This design was run with modified .lib files in place of the original ASAP7 PDK's. Gate delays, capacitances and power were changed (see the excerpt below), so these are not the results of the original ASAP7. The PDK's .lef, .gds and wire RC files are unchanged.

File: config.mk
export PLATFORM = asap7
export DESIGN_NAME = uart_bus_master
export DESIGN_NICKNAME = d
export VERILOG_FILES = /design/src/rtl/uart_bus_master.sv
export SDC_FILE = /design/constraint.sdc
export NUM_CORES = 1
export LEC_CHECK = 0
export ABC_AREA = 1
export BUFFER_PORTS_ARGS = -buffer_cell BUFx2_ASAP7_75t_R
export CORE_MARGIN = 1
export CORE_UTILIZATION = 55
export CORNER = TC
export CTS_CLUSTER_DIAMETER = 15
export CTS_CLUSTER_SIZE = 12
export DETAILED_ROUTE_END_ITERATION = 12
export PLACE_DENSITY = 0.79
export SLEW_MARGIN = 20
export SYNTH_ARGS = -nofsm -noshare
export SYNTH_HDL_FRONTEND = slang
export SYNTH_SLANG_ARGS = --single-unit
export TC_NLDM_LIB_FILES = /design/modified/asap7sc7p5t_AO_RVT_TT_nldm_211120.lib /design/modified/asap7sc7p5t_INVBUF_RVT_TT_nldm_220122.lib /design/modified/asap7sc7p5t_OA_RVT_TT_nldm_211120.lib /design/modified/asap7sc7p5t_SIMPLE_RVT_TT_nldm_211120.lib /design/modified/asap7sc7p5t_SEQ_RVT_TT_nldm_220123.lib
export TNS_END_PERCENT = 20
File: constraint.sdc
# times in ps, capacitances in fF
create_clock -name clk -period 430 [get_ports clk]
set_input_delay 0 -clock clk [delete_from_list [all_inputs] [get_ports clk]]
set_output_delay 0 -clock clk [all_outputs]
set_load 10 [all_outputs]
File: src/rtl/uart_bus_master.sv
// uart_bus_master: pulls framed commands byte-by-byte from a UART receive
// path, runs one 32-bit access on a simple memory bus, and returns the
// result bytes through the UART transmit path.
//
// Handshake semantics (all three interfaces):
//   - uart_read, uart_write, bus_read and bus_write are single-cycle
//     request pulses and are registered outputs.
//   - A UART response counts only on its rising level in the matching wait
//     state. The master then waits for the response to drop before it
//     issues the next request, so a response held high for several cycles
//     is consumed exactly once.
//   - bus_ack is sampled only in BUS_WAIT. An ack arriving in any other
//     state has no effect.
module uart_bus_master #(
  parameter int unsigned TIMEOUT_CYCLES = 1000,
  parameter logic [7:0]  CMD_READ       = 8'h52,
  parameter logic [7:0]  CMD_WRITE      = 8'h57,
  parameter logic [7:0]  ACK_BYTE       = 8'h06,
  parameter logic [7:0]  NAK_BYTE       = 8'h15
) (
  input  logic        clk,
  input  logic        resetn,
  input  logic        uart_rx_empty,
  output logic        uart_read,
  input  logic        uart_read_response,
  input  logic [31:0] uart_read_data,
  output logic        uart_write,
  input  logic        uart_write_response,
  output logic [31:0] uart_write_data,
  output logic        bus_read,
  output logic        bus_write,
  output logic [31:0] bus_address,
  output logic [31:0] bus_write_data,
  input  logic [31:0] bus_read_data,
  input  logic        bus_ack,
  output logic        busy,
  output logic [2:0]  state_dbg
);

  localparam int unsigned TMO_W = $clog2(TIMEOUT_CYCLES + 1);
  localparam logic [TMO_W-1:0] TMO_LAST = TMO_W'(TIMEOUT_CYCLES - 1);

  typedef enum logic [2:0] {
    IDLE     = 3'd0,
    RD_WAIT  = 3'd1,
    RD_DONE  = 3'd2,
    BUS_REQ  = 3'd3,
    BUS_WAIT = 3'd4,
    TX_REQ   = 3'd5,
    TX_WAIT  = 3'd6,
    TX_DONE  = 3'd7
  } state_t;

  state_t           state;
  logic [3:0]       byte_cnt;
  logic [TMO_W-1:0] tmo_cnt;
  logic [7:0]       cmd_reg;
  logic [7:0]       rx_byte;
  logic [31:0]      addr_reg;
  logic [31:0]      data_reg;
  logic [31:0]      tx_shift;
  logic [2:0]       tx_cnt;
  logic             frame_last;

  // The byte being dispatched is the final byte of the current frame.
  assign frame_last = (cmd_reg == CMD_READ) ? (byte_cnt == 4'd4) : (byte_cnt == 4'd8);

  // Busy covers both an active transaction and a half-received frame.
  assign busy      = (state != IDLE) || (byte_cnt != 4'd0);
  assign state_dbg = state;

  // Main control FSM: request pulses default low every cycle.
  always_ff @(posedge clk) begin
    if (!resetn) begin
      state           <= IDLE;
      byte_cnt        <= 4'd0;
      tmo_cnt         <= '0;
      cmd_reg         <= 8'h00;
      rx_byte         <= 8'h00;
      addr_reg        <= 32'h0;
      data_reg        <= 32'h0;
      tx_shift        <= 32'h0;
      tx_cnt          <= 3'd0;
      uart_read       <= 1'b0;
      uart_write      <= 1'b0;
      uart_write_data <= 32'h0;
      bus_read        <= 1'b0;
      bus_write       <= 1'b0;
      bus_address     <= 32'h0;
      bus_write_data  <= 32'h0;
    end else begin
      uart_read  <= 1'b0;
      uart_write <= 1'b0;
      bus_read   <= 1'b0;
      bus_write  <= 1'b0;
      case (state)
        IDLE: begin
          if (!uart_rx_empty) begin
            uart_read <= 1'b1;
            state     <= RD_WAIT;
          end
        end
        RD_WAIT: begin
          if (uart_read_response) begin
            rx_byte <= uart_read_data[7:0];
            state   <= RD_DONE;
          end
        end
        RD_DONE: begin
          if (!uart_read_response) begin
            if (byte_cnt == 4'd0) begin
              // Unknown command bytes are dropped while waiting for a frame start.
              if ((rx_byte == CMD_READ) || (rx_byte == CMD_WRITE)) begin
                cmd_reg  <= rx_byte;
                byte_cnt <= 4'd1;
              end
              state <= IDLE;
            end else begin
              if (byte_cnt <= 4'd4) begin
                addr_reg <= {addr_reg[23:0], rx_byte};
              end else begin
                data_reg <= {data_reg[23:0], rx_byte};
              end
              if (frame_last) begin
                byte_cnt <= 4'd0;
                state    <= BUS_REQ;
              end else begin
                byte_cnt <= byte_cnt + 4'd1;
                state    <= IDLE;
              end
            end
          end
        end
        BUS_REQ: begin
          bus_address    <= addr_reg;
          bus_write_data <= data_reg;
          bus_read       <= (cmd_reg == CMD_READ);
          bus_write      <= (cmd_reg != CMD_READ);
          tmo_cnt        <= '0;
          state          <= BUS_WAIT;
        end
        BUS_WAIT: begin
          // Ack takes priority over a timeout expiring in the same cycle.
          if (bus_ack) begin
            if (cmd_reg == CMD_READ) begin
              tx_shift <= bus_read_data;
              tx_cnt   <= 3'd4;
            end else begin
              tx_shift <= {ACK_BYTE, 24'h0};
              tx_cnt   <= 3'd1;
            end
            state <= TX_REQ;
          end else if (tmo_cnt == TMO_LAST) begin
            tmo_cnt  <= tmo_cnt + TMO_W'(1);
            tx_shift <= {NAK_BYTE, 24'h0};
            tx_cnt   <= 3'd1;
            state    <= TX_REQ;
          end else begin
            tmo_cnt <= tmo_cnt + TMO_W'(1);
          end
        end
        TX_REQ: begin
          uart_write_data <= {tx_shift[31:24], 24'h0};
          tx_shift        <= {tx_shift[23:0], 8'h00};
          tx_cnt          <= tx_cnt - 3'd1;
          uart_write      <= 1'b1;
          state           <= TX_WAIT;
        end
        TX_WAIT: begin
          if (uart_write_response) begin
            state <= TX_DONE;
          end
        end
        TX_DONE: begin
          if (!uart_write_response) begin
            state <= (tx_cnt != 3'd0) ? TX_REQ : IDLE;
          end
        end
        default: state <= IDLE;
      endcase
    end
  end

endmodule

File: asap7_excerpts/config.mk
# Excerpt of asap7/config.mk
# The design's config.mk overrides what is set with ?=.
export DONT_USE_CELLS          = *x1p*_ASAP7* *xp*_ASAP7*
export DONT_USE_CELLS          += SDF* ICG*
export MIN_ROUTING_LAYER       ?= M2
export MIN_CLK_ROUTING_LAYER   ?= M4
export MAX_ROUTING_LAYER       ?= M7
File: asap7_excerpts/tech.lef
# Excerpt of asap7/lef/asap7_tech_1x_201209.lef
LAYER M1
  TYPE ROUTING ;
  DIRECTION VERTICAL ;
  PITCH 0.036 ;
  WIDTH 0.018 ;
END M1
LAYER M2
  TYPE ROUTING ;
  DIRECTION HORIZONTAL ;
  WIDTH 0.018 ;
  PITCH 0.045 0.036 ;
END M2
LAYER M3
  TYPE ROUTING ;
  DIRECTION VERTICAL ;
  PITCH 0.036 ;
  WIDTH 0.018 ;
END M3
LAYER M4
  TYPE ROUTING ;
  DIRECTION HORIZONTAL ;
  PITCH 0.048 ;
  WIDTH 0.024 ;
END M4
LAYER M5
  TYPE ROUTING ;
  DIRECTION VERTICAL ;
  PITCH 0.048 ;
  WIDTH 0.024 ;
END M5
LAYER M6
  TYPE ROUTING ;
  DIRECTION HORIZONTAL ;
  PITCH 0.064 ;
  WIDTH 0.032 ;
END M6
LAYER M7
  TYPE ROUTING ;
  DIRECTION VERTICAL ;
  PITCH 0.064 ;
  WIDTH 0.032 ;
  TYPE ROUTING ;
  DIRECTION VERTICAL ;
END M7
# Excerpt of asap7/lef/asap7sc7p5t_28_R_1x_220121a.lef
SITE asap7sc7p5t
  CLASS CORE ;
  SIZE 0.054 BY 0.270 ;
END asap7sc7p5t
File: asap7_excerpts/setRC.tcl
# Excerpt of asap7/setRC.tcl
# Resistance in kohm and capacitance in fF, per um of wire. Final timing uses extracted values instead.
set_layer_rc -layer M2 -resistance 4.62311E-02 -capacitance 1.84542E-01
set_layer_rc -layer M3 -resistance 3.63251E-02 -capacitance 1.53955E-01
set_layer_rc -layer M4 -resistance 2.03083E-02 -capacitance 1.89434E-01
set_layer_rc -layer M5 -resistance 1.93005E-02 -capacitance 1.71593E-01
set_layer_rc -layer M6 -resistance 1.18619E-02 -capacitance 1.76146E-01
set_layer_rc -layer M7 -resistance 1.25311E-02 -capacitance 1.47030E-01
set_wire_rc -signal -resistance 3.23151E-02 -capacitance 1.73323E-01
set_wire_rc -clock -resistance 5.13971E-02 -capacitance 1.44549E-01
File: asap7_excerpts/modified/cells.lib
/* modified .lib: these are not the original PDK's values */
/* Excerpt of the modified library that the flow read. Cells: for some kinds of gate, the type with
   the most instances after synthesis (run 1). Some cells of the worst setup path after synthesis
   (run 1) are included. Some of that path's arcs have their delay table, with only the index points
   near the path's slews and loads. The other tables are samples, cut to their first index points.
   All files have the units and conditions of the first. Everything else is left out. */
/* /design/modified/asap7sc7p5t_AO_RVT_TT_nldm_211120.lib (modified) */
library (asap7sc7p5t_AO_RVT_TT_nldm_211120) {
  delay_model : table_lookup;
  capacitive_load_unit (1,ff);
  leakage_power_unit : "1pW";
  time_unit : "1ps";
  voltage_unit : "1V";
  nom_voltage : 0.7;
  lu_table_template (delay_template_7x7_x1) {
    variable_1 : input_net_transition;
    variable_2 : total_output_net_capacitance;
  }
  power_lut_template (power_template_7x7_x1) {
    variable_1 : input_transition_time;
    variable_2 : total_output_net_capacitance;
  }
  cell (AOI21x1_ASAP7_75t_R) {
    area : 0.11664;
    leakage_power () {
      value : 88.8713;
    }
    pin (Y) {
      direction : output;
      function : "(!A1 * !B) + (!A2 * !B)";
      max_capacitance : 23.04;
      timing () {
        related_pin : "A2";
        timing_sense : negative_unate;
        timing_type : combinational;
        cell_rise (delay_template_7x7_x1) {
          index_1 ("5, 10, 20");
          index_2 ("0.36, 0.72");
          values ( \
            "5.73058, 6.66471", \
            "6.63325, 7.55606", \
            "8.10492, 9.1756" \
          );
        }
      }
      internal_power () {
        related_pin : "B";
        when : "(!A1 * !A2)";
        rise_power (power_template_7x7_x1) {
          index_1 ("5, 10");
          index_2 ("0.36, 0.72");
          values ( \
            "0.291706, 0.296245", \
            "0.285099, 0.290744" \
          );
        }
      }
    }
    pin (A1) {
      direction : input;
      capacitance : 0.878891;
    }
    pin (A2) {
      direction : input;
      capacitance : 0.760998;
    }
    pin (B) {
      direction : input;
      capacitance : 0.896152;
    }
  }
}
/* /design/modified/asap7sc7p5t_INVBUF_RVT_TT_nldm_220122.lib (modified) */
library (asap7sc7p5t_INVBUF_RVT_TT_nldm_211120) {
  lu_table_template (delay_template_7x7_x1) {
    variable_1 : input_net_transition;
    variable_2 : total_output_net_capacitance;
  }
  power_lut_template (power_template_7x7_x1) {
    variable_1 : input_transition_time;
    variable_2 : total_output_net_capacitance;
  }
  cell (BUFx2_ASAP7_75t_R) {
    area : 0.0729;
    leakage_power () {
      value : 171.897;
    }
    pin (Y) {
      direction : output;
      function : "A";
      max_capacitance : 92.16;
      internal_power () {
        related_pin : "A";
        rise_power (power_template_7x7_x1) {
          index_1 ("5, 10, 20");
          index_2 ("1.44, 2.88");
          values ( \
            "0.217241, 0.22763", \
            "0.212685, 0.222211", \
            "0.203201, 0.209282" \
          );
        }
      }
    }
    pin (A) {
      direction : input;
      capacitance : 0.406052;
    }
  }
  cell (BUFx4f_ASAP7_75t_R) {
    area : 0.11664;
    pin (Y) {
      direction : output;
      function : "A";
      max_capacitance : 184.32;
      timing () {
        related_pin : "A";
        timing_sense : positive_unate;
        timing_type : combinational;
        cell_rise (delay_template_7x7_x1) {
          index_1 ("5, 10, 20, 40");
          index_2 ("2.88, 5.76");
          values ( \
            "12.9968, 15.5789", \
            "14.3311, 16.9587", \
            "16.9428, 19.5386", \
            "20.9779, 23.6551" \
          );
        }
      }
    }
    pin (A) {
      direction : input;
      capacitance : 0.763184;
    }
  }
  cell (INVx1_ASAP7_75t_R) {
    area : 0.04374;
    leakage_power () {
      value : 57.2979;
    }
    pin (Y) {
      direction : output;
      function : "!A";
      max_capacitance : 46.08;
    }
    pin (A) {
      direction : input;
      capacitance : 0.421551;
    }
  }
  cell (INVx2_ASAP7_75t_R) {
    area : 0.05832;
    pin (Y) {
      direction : output;
      function : "!A";
      max_capacitance : 92.16;
      timing () {
        related_pin : "A";
        timing_sense : negative_unate;
        timing_type : combinational;
        cell_fall (delay_template_7x7_x1) {
          index_1 ("5, 10, 20");
          index_2 ("2.88, 5.76");
          values ( \
            "6.17242, 9.76592", \
            "7.47792, 11.027", \
            "9.86282, 13.7611" \
          );
        }
      }
    }
    pin (A) {
      direction : input;
      capacitance : 0.811111;
    }
  }
}
/* /design/modified/asap7sc7p5t_OA_RVT_TT_nldm_211120.lib (modified) */
library (asap7sc7p5t_OA_RVT_TT_nldm_211120) {
  lu_table_template (delay_template_7x7_x1) {
    variable_1 : input_net_transition;
    variable_2 : total_output_net_capacitance;
  }
  cell (OA211x2_ASAP7_75t_R) {
    area : 0.11664;
    leakage_power () {
      value : 240.838;
    }
    pin (Y) {
      direction : output;
      function : "(A1 * B * C) + (A2 * B * C)";
      max_capacitance : 92.16;
      timing () {
        related_pin : "A1";
        timing_sense : positive_unate;
        timing_type : combinational;
        cell_rise (delay_template_7x7_x1) {
          index_1 ("5, 10");
          index_2 ("1.44, 2.88, 5.76");
          values ( \
            "18.2344, 21.1364, 25.9814", \
            "19.2111, 22.1166, 26.9559" \
          );
        }
      }
    }
    pin (A1) {
      direction : input;
      capacitance : 0.409997;
    }
    pin (A2) {
      direction : input;
      capacitance : 0.434203;
    }
    pin (B) {
      direction : input;
      capacitance : 0.330802;
    }
    pin (C) {
      direction : input;
      capacitance : 0.339741;
    }
  }
}
/* /design/modified/asap7sc7p5t_SIMPLE_RVT_TT_nldm_211120.lib (modified) */
library (asap7sc7p5t_SIMPLE_RVT_TT_nldm_211120) {
  lu_table_template (delay_template_7x7_x1) {
    variable_1 : input_net_transition;
    variable_2 : total_output_net_capacitance;
  }
  cell (AND2x2_ASAP7_75t_R) {
    area : 0.08748;
    leakage_power () {
      value : 115.335;
    }
    pin (Y) {
      direction : output;
      function : "(A * B)";
      max_capacitance : 92.16;
      timing () {
        related_pin : "A";
        timing_sense : positive_unate;
        timing_type : combinational;
        cell_rise (delay_template_7x7_x1) {
          index_1 ("5, 10, 20");
          index_2 ("1.44, 2.88, 5.76");
          values ( \
            "12.1654, 14.4087, 18.3062", \
            "12.9237, 15.1602, 19.0727", \
            "14.369, 16.6017, 20.5042" \
          );
        }
      }
    }
    pin (A) {
      direction : input;
      capacitance : 0.425327;
    }
    pin (B) {
      direction : input;
      capacitance : 0.463163;
    }
  }
  cell (NAND2x1_ASAP7_75t_R) {
    area : 0.08748;
    leakage_power () {
      value : 124.993;
    }
    pin (Y) {
      direction : output;
      function : "(!A) + (!B)";
      max_capacitance : 46.08;
      timing () {
        related_pin : "B";
        timing_sense : negative_unate;
        timing_type : combinational;
        cell_rise (delay_template_7x7_x1) {
          index_1 ("5, 10, 20, 40");
          index_2 ("1.44, 2.88");
          values ( \
            "8.49712, 12.8346", \
            "9.74476, 14.0913", \
            "12.4171, 16.7621", \
            "16.6591, 22.1158" \
          );
        }
      }
    }
    pin (A) {
      direction : input;
      capacitance : 0.960478;
    }
    pin (B) {
      direction : input;
      capacitance : 0.960621;
    }
  }
  cell (NOR2x1_ASAP7_75t_R) {
    area : 0.08748;
    leakage_power () {
      value : 102.578;
    }
    pin (Y) {
      direction : output;
      function : "(!A * !B)";
      max_capacitance : 46.08;
    }
    pin (A) {
      direction : input;
      capacitance : 0.851156;
    }
    pin (B) {
      direction : input;
      capacitance : 0.864603;
    }
  }
  cell (NOR2x2_ASAP7_75t_R) {
    area : 0.1458;
    pin (Y) {
      direction : output;
      function : "(!A * !B)";
      max_capacitance : 92.16;
      timing () {
        related_pin : "B";
        timing_sense : negative_unate;
        timing_type : combinational;
        cell_rise (delay_template_7x7_x1) {
          index_1 ("10, 20");
          index_2 ("1.44, 2.88, 5.76");
          values ( \
            "8.11059, 10.5562, 15.2927", \
            "10.1911, 13.1282, 17.8659" \
          );
        }
      }
    }
    pin (A) {
      direction : input;
      capacitance : 1.64117;
    }
    pin (B) {
      direction : input;
      capacitance : 1.74321;
    }
  }
  cell (OR3x1_ASAP7_75t_R) {
    area : 0.08748;
    leakage_power () {
      value : 149.168;
    }
    pin (Y) {
      direction : output;
      function : "(A) + (B) + (C)";
      max_capacitance : 46.08;
      timing () {
        related_pin : "A";
        timing_sense : positive_unate;
        timing_type : combinational;
        cell_rise (delay_template_7x7_x1) {
          index_1 ("5, 10, 20");
          index_2 ("0.72, 1.44");
          values ( \
            "9.0472, 11.1282", \
            "10.1867, 12.2637", \
            "12.1417, 14.2238" \
          );
        }
      }
    }
    pin (A) {
      direction : input;
      capacitance : 0.621084;
    }
    pin (B) {
      direction : input;
      capacitance : 0.580715;
    }
    pin (C) {
      direction : input;
      capacitance : 0.581015;
    }
  }
  cell (TIELOx1_ASAP7_75t_R) {
    area : 0.04374;
    leakage_power () {
      value : 2.48338;
    }
    pin (L) {
      direction : output;
      function : "0";
    }
  }
  cell (XOR2x2_ASAP7_75t_R) {
    area : 0.16038;
    leakage_power () {
      value : 330.227;
    }
    pin (Y) {
      direction : output;
      function : "(A * !B) + (!A * B)";
      max_capacitance : 92.16;
      timing () {
        related_pin : "A";
        timing_sense : positive_unate;
        timing_type : combinational;
        when : "!B";
        cell_rise (delay_template_7x7_x1) {
          index_1 ("5, 10");
          index_2 ("1.44, 2.88, 5.76");
          values ( \
            "15.2302, 17.8132, 22.24", \
            "16.0278, 18.609, 23.0357" \
          );
        }
      }
    }
    pin (A) {
      direction : input;
      capacitance : 0.90242;
    }
    pin (B) {
      direction : input;
      capacitance : 0.95259;
    }
  }
}
/* /design/modified/asap7sc7p5t_SEQ_RVT_TT_nldm_220123.lib (modified) */
library (asap7sc7p5t_SEQ_RVT_TT_nldm_220123) {
  lu_table_template (delay_template_7x7) {
    variable_1 : input_net_transition;
    variable_2 : total_output_net_capacitance;
  }
  power_lut_template (passive_power_template_7x1) {
    variable_1 : input_transition_time;
  }
  cell (DFFHQNx1_ASAP7_75t_R) {
    area : 0.2916;
    leakage_power () {
      value : 172.303;
    }
    pin (QN) {
      direction : output;
      function : "IQN";
      max_capacitance : 46.08;
      timing () {
        related_pin : "CLK";
        timing_sense : non_unate;
        timing_type : rising_edge;
        cell_rise (delay_template_7x7) {
          index_1 ("5, 10, 20");
          index_2 ("0.72, 1.44");
          values ( \
            "30.0068, 33.1254", \
            "31.1112, 34.2334", \
            "33.1965, 36.3196" \
          );
        }
      }
    }
    pin (CLK) {
      direction : input;
      capacitance : 0.493725;
      internal_power () {
        when : "(!D * !QN)";
        fall_power (passive_power_template_7x1) {
          index_1 ("5, 10, 20");
          values ( \
            "0.579575, 0.576109, 0.570151" \
          );
        }
      }
    }
    pin (D) {
      direction : input;
      capacitance : 0.581175;
    }
    ff (IQN,IQNN) {
      clocked_on : "CLK";
      next_state : "!D";
    }
  }
}
The following results are with the modified .lib, not the original.
; ---- Yosys cells after proc, flatten, opt, wreduce, memory -nomap -nowiden
; Index checks and enable logic that the tools add are counted.
[classes]
eq_ne = 22
muxes = 27
bitwise_logic = 3
shifts = 0
n_mul = 0
order_cmp = 1
n_reduce_logical = 19
add_sub_neg = 3
div = 0
[op_table]
columns = cell, count
row1 = 32-bit 2-to-1 mux, 3
row2 = 32-bit case mux with 2 select lines, 1
row3 = 3-bit 2-to-1 mux, 11
row4 = "8-bit by 7-bit equality test with 1-bit output, second input constant", 3
row5 = 3-bit case mux with 8 select lines, 1
row6 = 10-bit case mux with 2 select lines, 1
row7 = "3-bit equality test, second input constant", 4
row8 = 4-bit 2-to-1 mux, 3
row9 = "2-bit inequality test, second input constant", 6
row10 = 4-bit AND reduction, 3
row11 = "10-bit by 1-bit adder with 10-bit output, second input constant", 1
row12 = "10-bit equality test, second input constant", 1
row13 = 10-bit 2-to-1 mux, 1
row14 = 2-bit AND reduction, 5
row15 = "8-bit by 7-bit inequality test with 1-bit output, second input constant", 1
row16 = "3-bit by 2-bit equality test with 1-bit output, second input constant", 2
row17 = 3-bit case mux with 2 select lines, 1
row18 = 6-bit AND reduction, 1
row19 = 3-bit nonzero test, 2
row20 = "4-bit by 1-bit adder with 4-bit output, second input constant", 1
row21 = "4-bit by 3-bit equality test with 1-bit output, second input constant", 1
row22 = "4-bit equality test, second input constant", 1
row23 = "4-bit by 3-bit <= comparator with 1-bit output, second input constant", 1
row24 = 4-bit zero test, 1
row25 = 12 further kinds, 19
[word_totals]
rom_bits = 0
mem_bits_rw = 0
output_inout_bits = 104
latchBits = 0
regBits = 208
wordCells = 91
n_memories = 0
input_bits = 70

; ---- Depth between registers and ports, before layout
; Gate-level depths: netlist (run 1).
[depth]
word_depth = 6
mapped_depth = 10

; ---- Worst setup path before layout (run 1)
; No wires, ideal clock.
[synth_timing]
path_kind = reg2reg
from = register state[2] (netlist: state_dbg[2])
to = register tx_shift[18]
period_less_slack_ps = 170.0
slack_ps = 260.0
n_path_buf = 2
t_required_ps = 417.1
stages_incl_launch_ff = 11
arrival_ps = 157.1
cell_sequence = DFFHQNx1 -> BUFx4f -> INVx5 -> NAND2x1 -> INVx2 -> AO21x2 -> NOR2x2 -> BUFx3 -> AO21x1 -> NAND2x1 -> AOI21x1
[synth_between]
elab_chain_cells = 3
[synth_rtl]
columns = element, line
row1 = start: declaration, 54  ; state_t state;
row2 = start signal: assignment, 176  ; state <= (tx_cnt != 3'd0) ? TX_REQ : IDLE;
row3 = 3-bit equality test, 96  ; case (state)
row4 = 3-bit inequality test (no line) / 2-bit nonzero test (equally long branches), -
row5 = 2-bit AND reduction (no line), -
row6 = end signal: assignment, 146  ; tx_shift <= bus_read_data;
row7 = end signal: assignment, 149  ; tx_shift <= {ACK_BYTE, 24'h0};
row8 = end signal: assignment, 155  ; tx_shift <= {NAK_BYTE, 24'h0};
row9 = end: declaration, 61  ; logic [31:0] tx_shift;
; Parallel ways exist; a longest one is shown, timed or not.
; A chain may end at the register's enable or synchronous reset.

; ---- Worst setup path after layout (run 1)
[layout_timing]
from = register state[0] (netlist: state_dbg[0])
to = register tx_shift[17]
; Same word-level chain as after synthesis.

; ---- Use of the excerpt's cells after synthesis (run 1)
[synth_cells_by_type]
columns = cell, count, total_area_um2
row1 = DFFHQNx1, 208, 60.653
row2 = INVx1, 196, 8.573
row3 = BUFx2, 125, 9.112
row4 = AOI21x1, 97, 11.314
row5 = NAND2x1, 95, 8.311
row6 = OA211x2, 38, 4.432
row7 = NOR2x1, 31, 2.712
row8 = AND2x2, 23, 2.012
row9 = OR3x1, 3, 0.262
row10 = INVx2, 3, 0.175
row11 = XOR2x2, 2, 0.321
row12 = NOR2x2, 1, 0.146
row13 = BUFx4f, 1, 0.117
row14 = TIELOx1, 1, 0.044
row15 = other types (22), 301, 34.176
row16 = total, 1125, 142.359

; ---- Worst setup path after synthesis (run 1), arc by arc
; No wires, ideal clock.
[synth_path_start]
path_kind = reg2reg
launch_clock_arrival_ps = 0.0
[synth_path_arcs]
columns = cell, arc, edge_in_out, in_slew_ps, load_fF, cell_delay_ps
row1 = DFFHQNx1, CLK -> QN, rise -> rise, 0.0, 0.76, 29.1
row2 = BUFx4f, A -> Y, rise -> rise, 11.7, 5.41, 17.1
row3 = INVx5, A -> Y, rise -> fall, 12.6, 14.56, 12.0
row4 = NAND2x1, B -> Y, fall -> rise, 17.0, 1.77, 12.6
row5 = INVx2, A -> Y, rise -> fall, 16.5, 4.38, 11.0
row6 = AO21x2, A1 -> Y, fall -> fall, 13.5, 4.02, 21.2
row7 = NOR2x2, B -> Y, fall -> rise, 12.9, 2.31, 10.3
row8 = BUFx3, A -> Y, rise -> rise, 13.0, 4.91, 18.5
row9 = AO21x1, A1 -> Y, rise -> rise, 14.7, 0.96, 13.0
row10 = NAND2x1, B -> Y, rise -> fall, 8.5, 0.76, 5.7
row11 = AOI21x1, A2 -> Y, fall -> rise, 6.7, 0.58, 6.6
[synth_capture]
arrival_ps = 157.1
t_required_ps = 417.1
slack_ps = 260.0

The following results are with the modified .lib, not the original.
==> impl_metrics.tcl, run 1 <==
set metrics [dict create \
    outcome "completed" \
    rsz0062_at_grt "no" \
    die_w_um 18.1 \
    drtIter0Drc 264 \
    rows 59 \
    dp_slack_ps 135 \
    viasPerCell 6.43 \
    holdBufCountCts 174 \
    place_congestion 0.537 \
    ys_seq_elements 208 \
    core-area_um2 255 \
    cp.buffers_inverters 5 \
    synth_ff_type "DFFHQNx1" \
    synth-adder-area-share 0 \
    clockBufferDepth 3 \
    crit_path_start_kind "flop" \
    final_cells 1400 \
    clock-root-buffer "BUFx4" \
    grt_pass1_wl_um 3880 \
    dr.pass1.iters 4 \
    max_stage_delay_ps 75 \
    cts_setup_buffers 0 \
    tritoncts "built" \
    cts-resized-gates 0 \
    hold_path_class "in2reg" \
    synth_comb_area_leader "compound AO/OA/AOI/OAI gates" \
    grt_overflow 0 \
    final_cell_mix "BUFx2, DFFHQNx1, INVx1" \
    timing.rr.start "state_dbg[0]" \
    drc 0 \
    crit_end "tx_shift[17]" \
    p_sw_uw 296 \
    max_freq_ghz 3.34 \
    drt_wl_total_um 2400 \
    setup.worst_path.start "state_dbg[0]" \
    ir_worst_vdd_v 0.00398 \
    detailed_place_hpwl_um 1520 \
    timing.slew.headroom 0.517 \
    p_int_uw 873 \
    worst_slack_ps 130 \
    layout-drive-gt1-share 0.328 \
    final.setup.tns_ps 0 \
    clkSinkCount 208 \
    nNetsFinal 1353 \
    p_total_uw 1170 \
    ff2ff_path_depth 10 \
    fin_crit_sh 0.697 \
    hold_viol_final 0 \
    syn_area_um2 142 \
    cts_htree_levels 1 \
    critical_path.max_fanout 23 \
    fill_cells 1259 \
    use_m2 0.195 \
    p_clk_frac 0.323 \
    clk_latency_ps 68 \
    clk_pin_slew_ps 13 \
    synth_simple_gate_area_share 0.123 \
    timing.hold.ws_ps 4.74 \
    cp.required_ps 488 \
    grt_pass1_vias 8624 \
    fin_crit_ps 300 \
    power.share.sequential 0.527 \
    hold_start "uart_read_response" \
    cpMostUsedCell "BUFx2" \
    switching_share 0.253 \
    async_reset_ff_frac 0 \
    yosysUniqueCellTypes 36 \
    critPathCaptureType "flop" \
    fin_worst_skew_ps 4.50 \
    start_util 0.557 \
    wl_m4_um 201 \
    io_pins 174 \
    routedWlPerCell_um 1.71 \
    p_leak_uw 0.144 \
    synth_compound_area_frac 0.257 \
    p_per_area_mw_per_mm2 7550 \
    numCtsBuffers 21 \
    use_m3 0.185 \
    grt_max_degree 65 \
    critical_path_class "reg2reg" \
    slew_viol_final 0 \
    vias 8998 \
    yosysSeqAreaShare 0.426 \
    cap_violations 0 \
    layout_commonest_cell "BUFx2" \
    wl_m2_um 908 \
    worstMarginPinSlew_ps 155 \
    areaGrowthSynthToFinish_pct 8.72 \
    r2r_slack_ps 130 \
    crit_slowest_cell "INVx1" \
    crit_cells 10 \
    antenna_cells 0 \
    synth_cells 1125 \
    synthXorXnorAreaFrac 0.00338 \
    path_cells "INVx4 > AND3x1 > INVx1 > NOR2x1 > AO21x1 > BUFx2 > NAND2x1 > BUFx2 > AOI21x1 > BUFx2" \
    yosys_warnings 1 \
    m4_usage 0.0236 \
    setup_viol_count_final 0 \
    dp_cells 1204 \
    crit_arrival_ps 358 \
    grt-busiest-layer "M2" \
    die_h_um 18.1 \
    port_buffers 125 \
    rr_endpoint "tx_shift[17]" \
    combPwrFrac 0.150 \
    syn_area_per_cell_um2 0.127 \
    m3_length_um 1190 \
    path_delay_family "buffers and inverters" \
    grt_usage 0.0876 \
    dieArea_um2 327 \
    final_antenna_net_count 0 \
]
[synthesized netlist by cell type (6+ instances only)]
cell / count / share of area
DFFHQNx1: 208 / 0.43
INVx1: 196 / 0.060
BUFx2: 125 / 0.064
AOI21x1: 97 / 0.079
AO21x1: 96 / 0.059
NAND2x1: 95 / 0.058
AO22x1: 64 / 0.059
OA211x2: 38 / 0.031
BUFx6f: 32 / 0.033
NOR2x1: 31 / 0.019
BUFx3: 26 / 0.016
AND2x2: 23 / 0.014
AND3x1: 22 / 0.014
OA21x2: 15 / 0.011
OAI21x1: 11 / 0.0090
BUFx12f: 7 / 0.013
NAND3x1: 6 / 0.0068
[worst min-delay path, cell delays in order]
cell and delay [ps]:
BUFx2 12, BUFx2 14, AND4x1 25, OA211x2 28
[cell families after synthesis]
| kind of cell | count (synthesis) |
|---|---|
| other cells | 1 |
| compound gates | 329 |
| xor+xnor | 3 |
| flops | 208 |
| simple gates | 191 |
| buf+inv | 393 |
[metrics by stage]
stage | cell area (um2) | utilization
finish | 155 | 0.606
global route | 155 | 0.606
CTS | 155 | 0.606
detailed placement | 138 | 0.541
global placement | 138 | 0.541
floorplan | 143 | -
[power groups by stage]
stage | clock network, uW | registers (uW) | logic [uW]
floorplan | 0 | 625 | 150
global placement | 0 | 632 | 143
detailed placement | 0 | 632 | 143
CTS | 382 | 616 | 174
global route | 398 | 616 | 183
finish | 378 | 616 | 176
[routing by layer]
metal / part of all wire / vias to the layer above
M1: - / 3750
M2: 0.38 / 4734
M3: 0.50 / 402
M4: 0.084 / 112
M5: 0.038 / 0
M6: 0 / 0
M7: 0 / -
[layout make-up]
class,count,area (um2),share of cell area
Clock inverter,1,0.350,0.00226
Sequential cell,208,60.7,0.392
Timing Repair Buffer,303,22.1,0.143
Tap cell,118,3.44,0.0222
Tie cell,24,1.05,0.00678
Multi-Input combinational cell,523,54.6,0.353
Clock buffer,21,3.46,0.0223
Inverter,202,9.10,0.0588
[worst min-delay path by stage]
stage / end / cells after the start
finish: rx_byte[2] / 4
global route: rx_byte[4] / 7
CTS: state_dbg[2] / 8
detailed placement: uart_read / 3
global placement: uart_read / 3
floorplan: uart_read / 2
Power figures use the tool's default switching activity.
==> run 2: changes to the inputs <==
--- a/config.mk
+++ b/config.mk
@@ -5,7 +5,7 @@
 export SDC_FILE = /design/constraint.sdc
 export NUM_CORES = 1
 export LEC_CHECK = 0
-export ABC_AREA = 1
+export ABC_AREA = 0
 export BUFFER_PORTS_ARGS = -buffer_cell BUFx2_ASAP7_75t_R
 export CORE_MARGIN = 1
 export CORE_UTILIZATION = 55
==> constraint.sdc (replaced) <==
# times in ps, capacitances in fF
create_clock -name clk -period 290 [get_ports clk]
set_input_delay 0 -clock clk [delete_from_list [all_inputs] [get_ports clk]]
set_output_delay 0 -clock clk [all_outputs]
set_load 10 [all_outputs]
The following results are with the modified .lib, not the original.
==> impl_metrics.tcl, run 2 <==
set metrics [dict create \
    grt_usage 0.0915 \
    nNetsFinal 1321 \
    fin_crit_sh 0.816 \
    grt_max_degree 65 \
    synthTopCellsByCount "BUFx2, DFFHQNx1, INVx1" \
    layout-drive-gt1-share 0.436 \
    dieArea_um2 331 \
    grt_pass1_vias 8734 \
    yosysMostFrequentCell "BUFx2" \
    ir_worst_vdd_v 0.00627 \
    yosysUniqueCellTypes 37 \
    fin_worst_skew_ps 4.73 \
    routedWlPerCell_um 1.85 \
    switching_share 0.292 \
    p_clk_frac 0.272 \
    max_freq_ghz 4.23 \
    rsz0062_at_grt "no" \
    final_antenna_net_count 0 \
    rows 59 \
    p_total_uw 2070 \
    layout_commonest_cell "BUFx2" \
    p_sw_uw 605 \
    critPathCaptureType "flop" \
    fin_crit_ps 237 \
    numCtsBuffers 21 \
    place_congestion 0.535 \
    worst_slack_ps 53.4 \
    cap_violations 0 \
    syn_area_per_cell_um2 0.121 \
    cp.required_ps 355 \
    crit_arrival_ps 301 \
    final_cell_mix "BUFx2, DFFHQNx1, INVx1" \
    power.share.sequential 0.487 \
    grt_overflow 0 \
    timing.slew.headroom 0.617 \
    combPwrFrac 0.241 \
    setup_viol_count_final 0 \
    clockBufferDepth 3 \
    antenna_cells 0 \
    p_leak_uw 0.172 \
    start_util 0.562 \
    clk_latency_ps 68 \
    critical_path_class "reg2reg" \
    dr.pass1.iters 4 \
    viasPerCell 6.87 \
    io_pins 174 \
    clk_pin_slew_ps 14 \
    drc 0 \
    core-area_um2 257 \
    drtIter0Drc 326 \
    clkSinkCount 208 \
    cts_htree_levels 1 \
    worstMarginPinSlew_ps 123 \
    synth_cells 1192 \
    yosys_warnings 1 \
    slew_viol_final 0 \
    outcome "completed" \
    drt_wl_total_um 2530 \
    async_reset_ff_frac 0 \
    critical_path.max_fanout 36 \
    ys_seq_elements 208 \
    synth_top_cell_area_share 0.420 \
    die_h_um 18.2 \
    p_per_area_mw_per_mm2 13600 \
    crit_path_start_kind "flop" \
    p_int_uw 1470 \
    final.setup.tns_ps 0 \
    tritoncts "built" \
    vias 9404 \
    areaGrowthSynthToFinish_pct 5.61 \
    synth_area_leaders "DFFHQNx1, OA211x2, BUFx2, NAND2x1, INVx1" \
    cts-resized-gates 0 \
    grt_pass1_wl_um 4080 \
    port_buffers 125 \
    synth_top_area_cell "DFFHQNx1" \
    yosysSeqAreaShare 0.420 \
    synth_ff_type "DFFHQNx1" \
    dp_slack_ps 63.7 \
    syn_area_um2 144 \
    hold_viol_final 0 \
    clock-root-buffer "BUFx4" \
    hold_path_class "in2reg" \
    die_w_um 18.2 \
    detailed_place_hpwl_um 1540 \
]
-- run 2: routing by layer --
| layer | vias up | GRT usage | wire [um] |
|---|---|---|---|
| M7 | - | 0 | 0 |
| M3 | 574 | 0.182 | 1220 |
| M1 | 3768 | - | - |
| M6 | 0 | 0 | 0 |
| M2 | 4938 | 0.212 | 935 |
| M4 | 124 | 0.0261 | 244 |
| M5 | 0 | 0.0276 | 132 |
-- run 2: worst max-delay path, stage by stage (launching register included) --
cell	delay [ps]
DFFHQNx1	44
OR3x2	32
OR5x1	40
AO21x1	15
BUFx3	30
AO221x2	29
BUFx2	15
OA211x2	23
-- run 2: area by class of cell --
cell class	count	area, um2
Tie cell	24	1.05
Tap cell	118	3.44
Sequential cell	208	60.7
Fill cell	1212	105
Multi-Input combinational cell	512	53.5
Clock buffer	21	3.46
Clock inverter	2	0.423
Inverter	192	8.43
Timing Repair Buffer	292	21.7
-- run 2: cell families (layout without fill, tap and decap cells) --
kind of cell / count (synthesis) / after routing / synth area share
DFF: 208 / 208 / 0.420
and+or+nand+nor: 257 / 257 / 0.160
buffers and inverters: 471 / 507 / 0.210
xor gates and xnor gates: 5 / 5 / 0.00555
other: 1 / 24 / 0.000303
AOI/OAI and AO/OA: 250 / 250 / 0.204
-- run 2: through the flow --
stage	hold slack [ps]	cells	cell area, um2	utilization
floorplan	10.7	1215	145	-
global placement	25.4	1193	138	0.535
detailed placement	25.6	1193	138	0.535
CTS	0.159	1369	153	0.593
global route	0.912	1369	153	0.593
finish	1.26	1369	153	0.593
-- run 2: power by group through the flow --
stage | combinational [uW] | clock, uW | sequential, uW
final | 499 | 563 | 1010
after global routing | 518 | 594 | 1010
after CTS | 496 | 568 | 1010
after detailed placement | 438 | 0 | 1030
after global placement | 436 | 0 | 1030
after floorplan | 462 | 0 | 1020
-- run 2: worst paths after layout --
path / from / to / slack [ps] / cells after the start
setup / recovery: tmo_cnt[0] / tx_shift[9] / 53 / 7
hold / removal: resetn / bus_address[29] / 1 / 3
setup reg to reg: tmo_cnt[0] / tx_shift[9] / 53 / 7
hold reg to reg: cmd_reg[0] / cmd_reg[0] / 31 / 1
-- run 2: timing repair --
action                                  4_1_cts  5_1_grt
endpoints found under the setup margin        0        0
setup buffers                                 0        0
hold buffers                                153        0
endpoints found under the hold margin        89        0
==> run 3: changes to the inputs <==
==> constraint.sdc (replaced) <==
# times in ps, capacitances in fF
create_clock -name clk -period 230 [get_ports clk]
set_input_delay 0 -clock clk [delete_from_list [all_inputs] [get_ports clk]]
set_output_delay 0 -clock clk [all_outputs]
set_load 10 [all_outputs]
The following results are with the modified .lib, not the original.
==> impl_metrics.tcl, run 3 (same netlist as run 2, synthesis figures left out) <==
set metrics [dict create \
    outcome "completed" \
    hold_start "uart_read_response" \
    rows 59 \
    clk_latency_ps 69 \
    final_cells 1384 \
    cap_violations 0 \
    clock-root-buffer "BUFx4" \
    critPathCaptureType "flop" \
    clkSinkCount 208 \
    grt_pass1_vias 8879 \
    grt_max_degree 89 \
    die_w_um 18.2 \
    dr.pass1.iters 4 \
    combPwrFrac 0.246 \
    port_buffers 125 \
    io_pins 174 \
    multi_input_area_um2 53.5 \
    fin_worst_skew_ps 5.58 \
    drc 0 \
    viasPerCell 6.88 \
    die_h_um 18.2 \
    max_freq_ghz 4.42 \
    detailed_place_hpwl_um 1620 \
    dieArea_um2 331 \
    cp.required_ps 296 \
    r2r_slack_ps 4 \
    final_antenna_net_count 0 \
    clk_pin_slew_ps 14 \
    grt_pass1_wl_um 4110 \
    areaGrowthSynthToFinish_pct 6.86 \
    setup_viol_count_final 0 \
    cts_htree_levels 1 \
    layout-drive-gt1-share 0.442 \
    numCtsBuffers 21 \
    antenna_cells 0 \
    worst_slack_ps 3.62 \
    timing.hold.ws_ps 2.73 \
    critical_path_class "reg2reg" \
    critical_path.max_fanout 36 \
    hold_path_class "in2reg" \
    tritoncts "built" \
    layout_commonest_cell "BUFx2" \
    fin_crit_sh 0.984 \
    switching_share 0.294 \
    dp_cells 1205 \
    vias 9519 \
    hold_end "byte_cnt[0]" \
    regArea_um2 60.7 \
    crit_path_start_kind "flop" \
    rr_endpoint "tx_shift[9]" \
    place_congestion 0.546 \
    drt_wl_total_um 2590 \
    slew_viol_final 0 \
    ir_worst_vdd_v 0.00694 \
    p_clk_frac 0.272 \
    routedWlPerCell_um 1.87 \
    timing.rr.start "tmo_cnt[0]" \
    p_per_area_mw_per_mm2 17000 \
    drtIter0Drc 326 \
    fin_crit_ps 226 \
    timing.slew.headroom 0.699 \
    worstMarginPinSlew_ps 96.2 \
    cts-resized-gates 0 \
    wl_m4_um 275 \
    power.share.sequential 0.481 \
    start_util 0.562 \
    grt_usage 0.0922 \
    m3_length_um 1270 \
    nNetsFinal 1336 \
    p_leak_uw 0.178 \
    hold_depth 7 \
    final_cell_mix "BUFx2, DFFHQNx1, INVx1" \
    core-area_um2 257 \
    grt_overflow 0 \
    dp_slack_ps 26.6 \
    fill_cells 1229 \
    p_int_uw 1860 \
    wl_m2_um 907 \
    crit_arrival_ps 292 \
    hold_viol_final 0 \
    p_sw_uw 772 \
    ff2ff_path_depth 7 \
    clockBufferDepth 3 \
]
run 3: cell count changes in the layout (fill, tap and decap cells not counted), sizes merged:
cell	delta
BUF	+15
run 3: worst max path at each step:
stage	cells after the start	to	startpoint	slack, ps
after detailed placement	6	tx_shift[6]	tmo_cnt[0]	27
after floorplan	9	tx_shift[0]	state_dbg[1]	16
after CTS	8	tx_shift[0]	tmo_cnt[0]	2
after global placement	6	tx_shift[9]	tmo_cnt[0]	28
final	7	tx_shift[9]	tmo_cnt[0]	4
after global routing	8	tx_shift[26]	tmo_cnt[0]	-0.4
run 3: area by class of cell:
cell class / instances / area share
tie: 24 / 0.00680
clock inverter: 2 / 0.00274
sequential: 208 / 0.393
tap: 118 / 0.0223
clock buffer: 21 / 0.0224
inverter: 192 / 0.0546
timing repair buffer: 307 / 0.152
multi-input combinational: 512 / 0.346
run 3: stage by stage:
step / power (uW) / util / area (um2) / TNS (ps)
floorplan: 1860 / - / 145 / 0
global placement: 1870 / 0.541 / 139 / 0
detailed placement: 1870 / 0.541 / 139 / 0
CTS: 2630 / 0.600 / 154 / 0
global route: 2690 / 0.600 / 154 / -0.411
finish: 2630 / 0.600 / 154 / 0
run 3: metal layers:
metal	GRT usage	up-vias	part of all wire
M1	-	3798	-
M2	0.207	4911	0.35
M3	0.190	654	0.49
M4	0.0237	156	0.11
M5	0.0279	0	0.053
M6	0	0	0
M7	0	-	0
run 3: worst max-delay path: stages, from the launching register on:
cell	delay (ps)
DFFHQNx1	43
OR3x2	31
OR5x1	42
AO21x1	18
BUFx6f	21
AO221x2	25
BUFx2	14
OA211x2	23
run 3: power by group through the flow:
stage / registers [uW] / clock network (uW) / logic, uW
floorplan: 1280 / 0 / 582
global placement: 1300 / 0 / 570
detailed placement: 1300 / 0 / 573
CTS: 1270 / 723 / 642
global route: 1270 / 751 / 670
finish: 1270 / 716 / 648
run 3: timing repair:
item,4_1_cts,5_1_grt
setup endpoints to repair,0,2
setup buffers,0,1
hold endpoints to repair,87,0
hold buffers,155,0
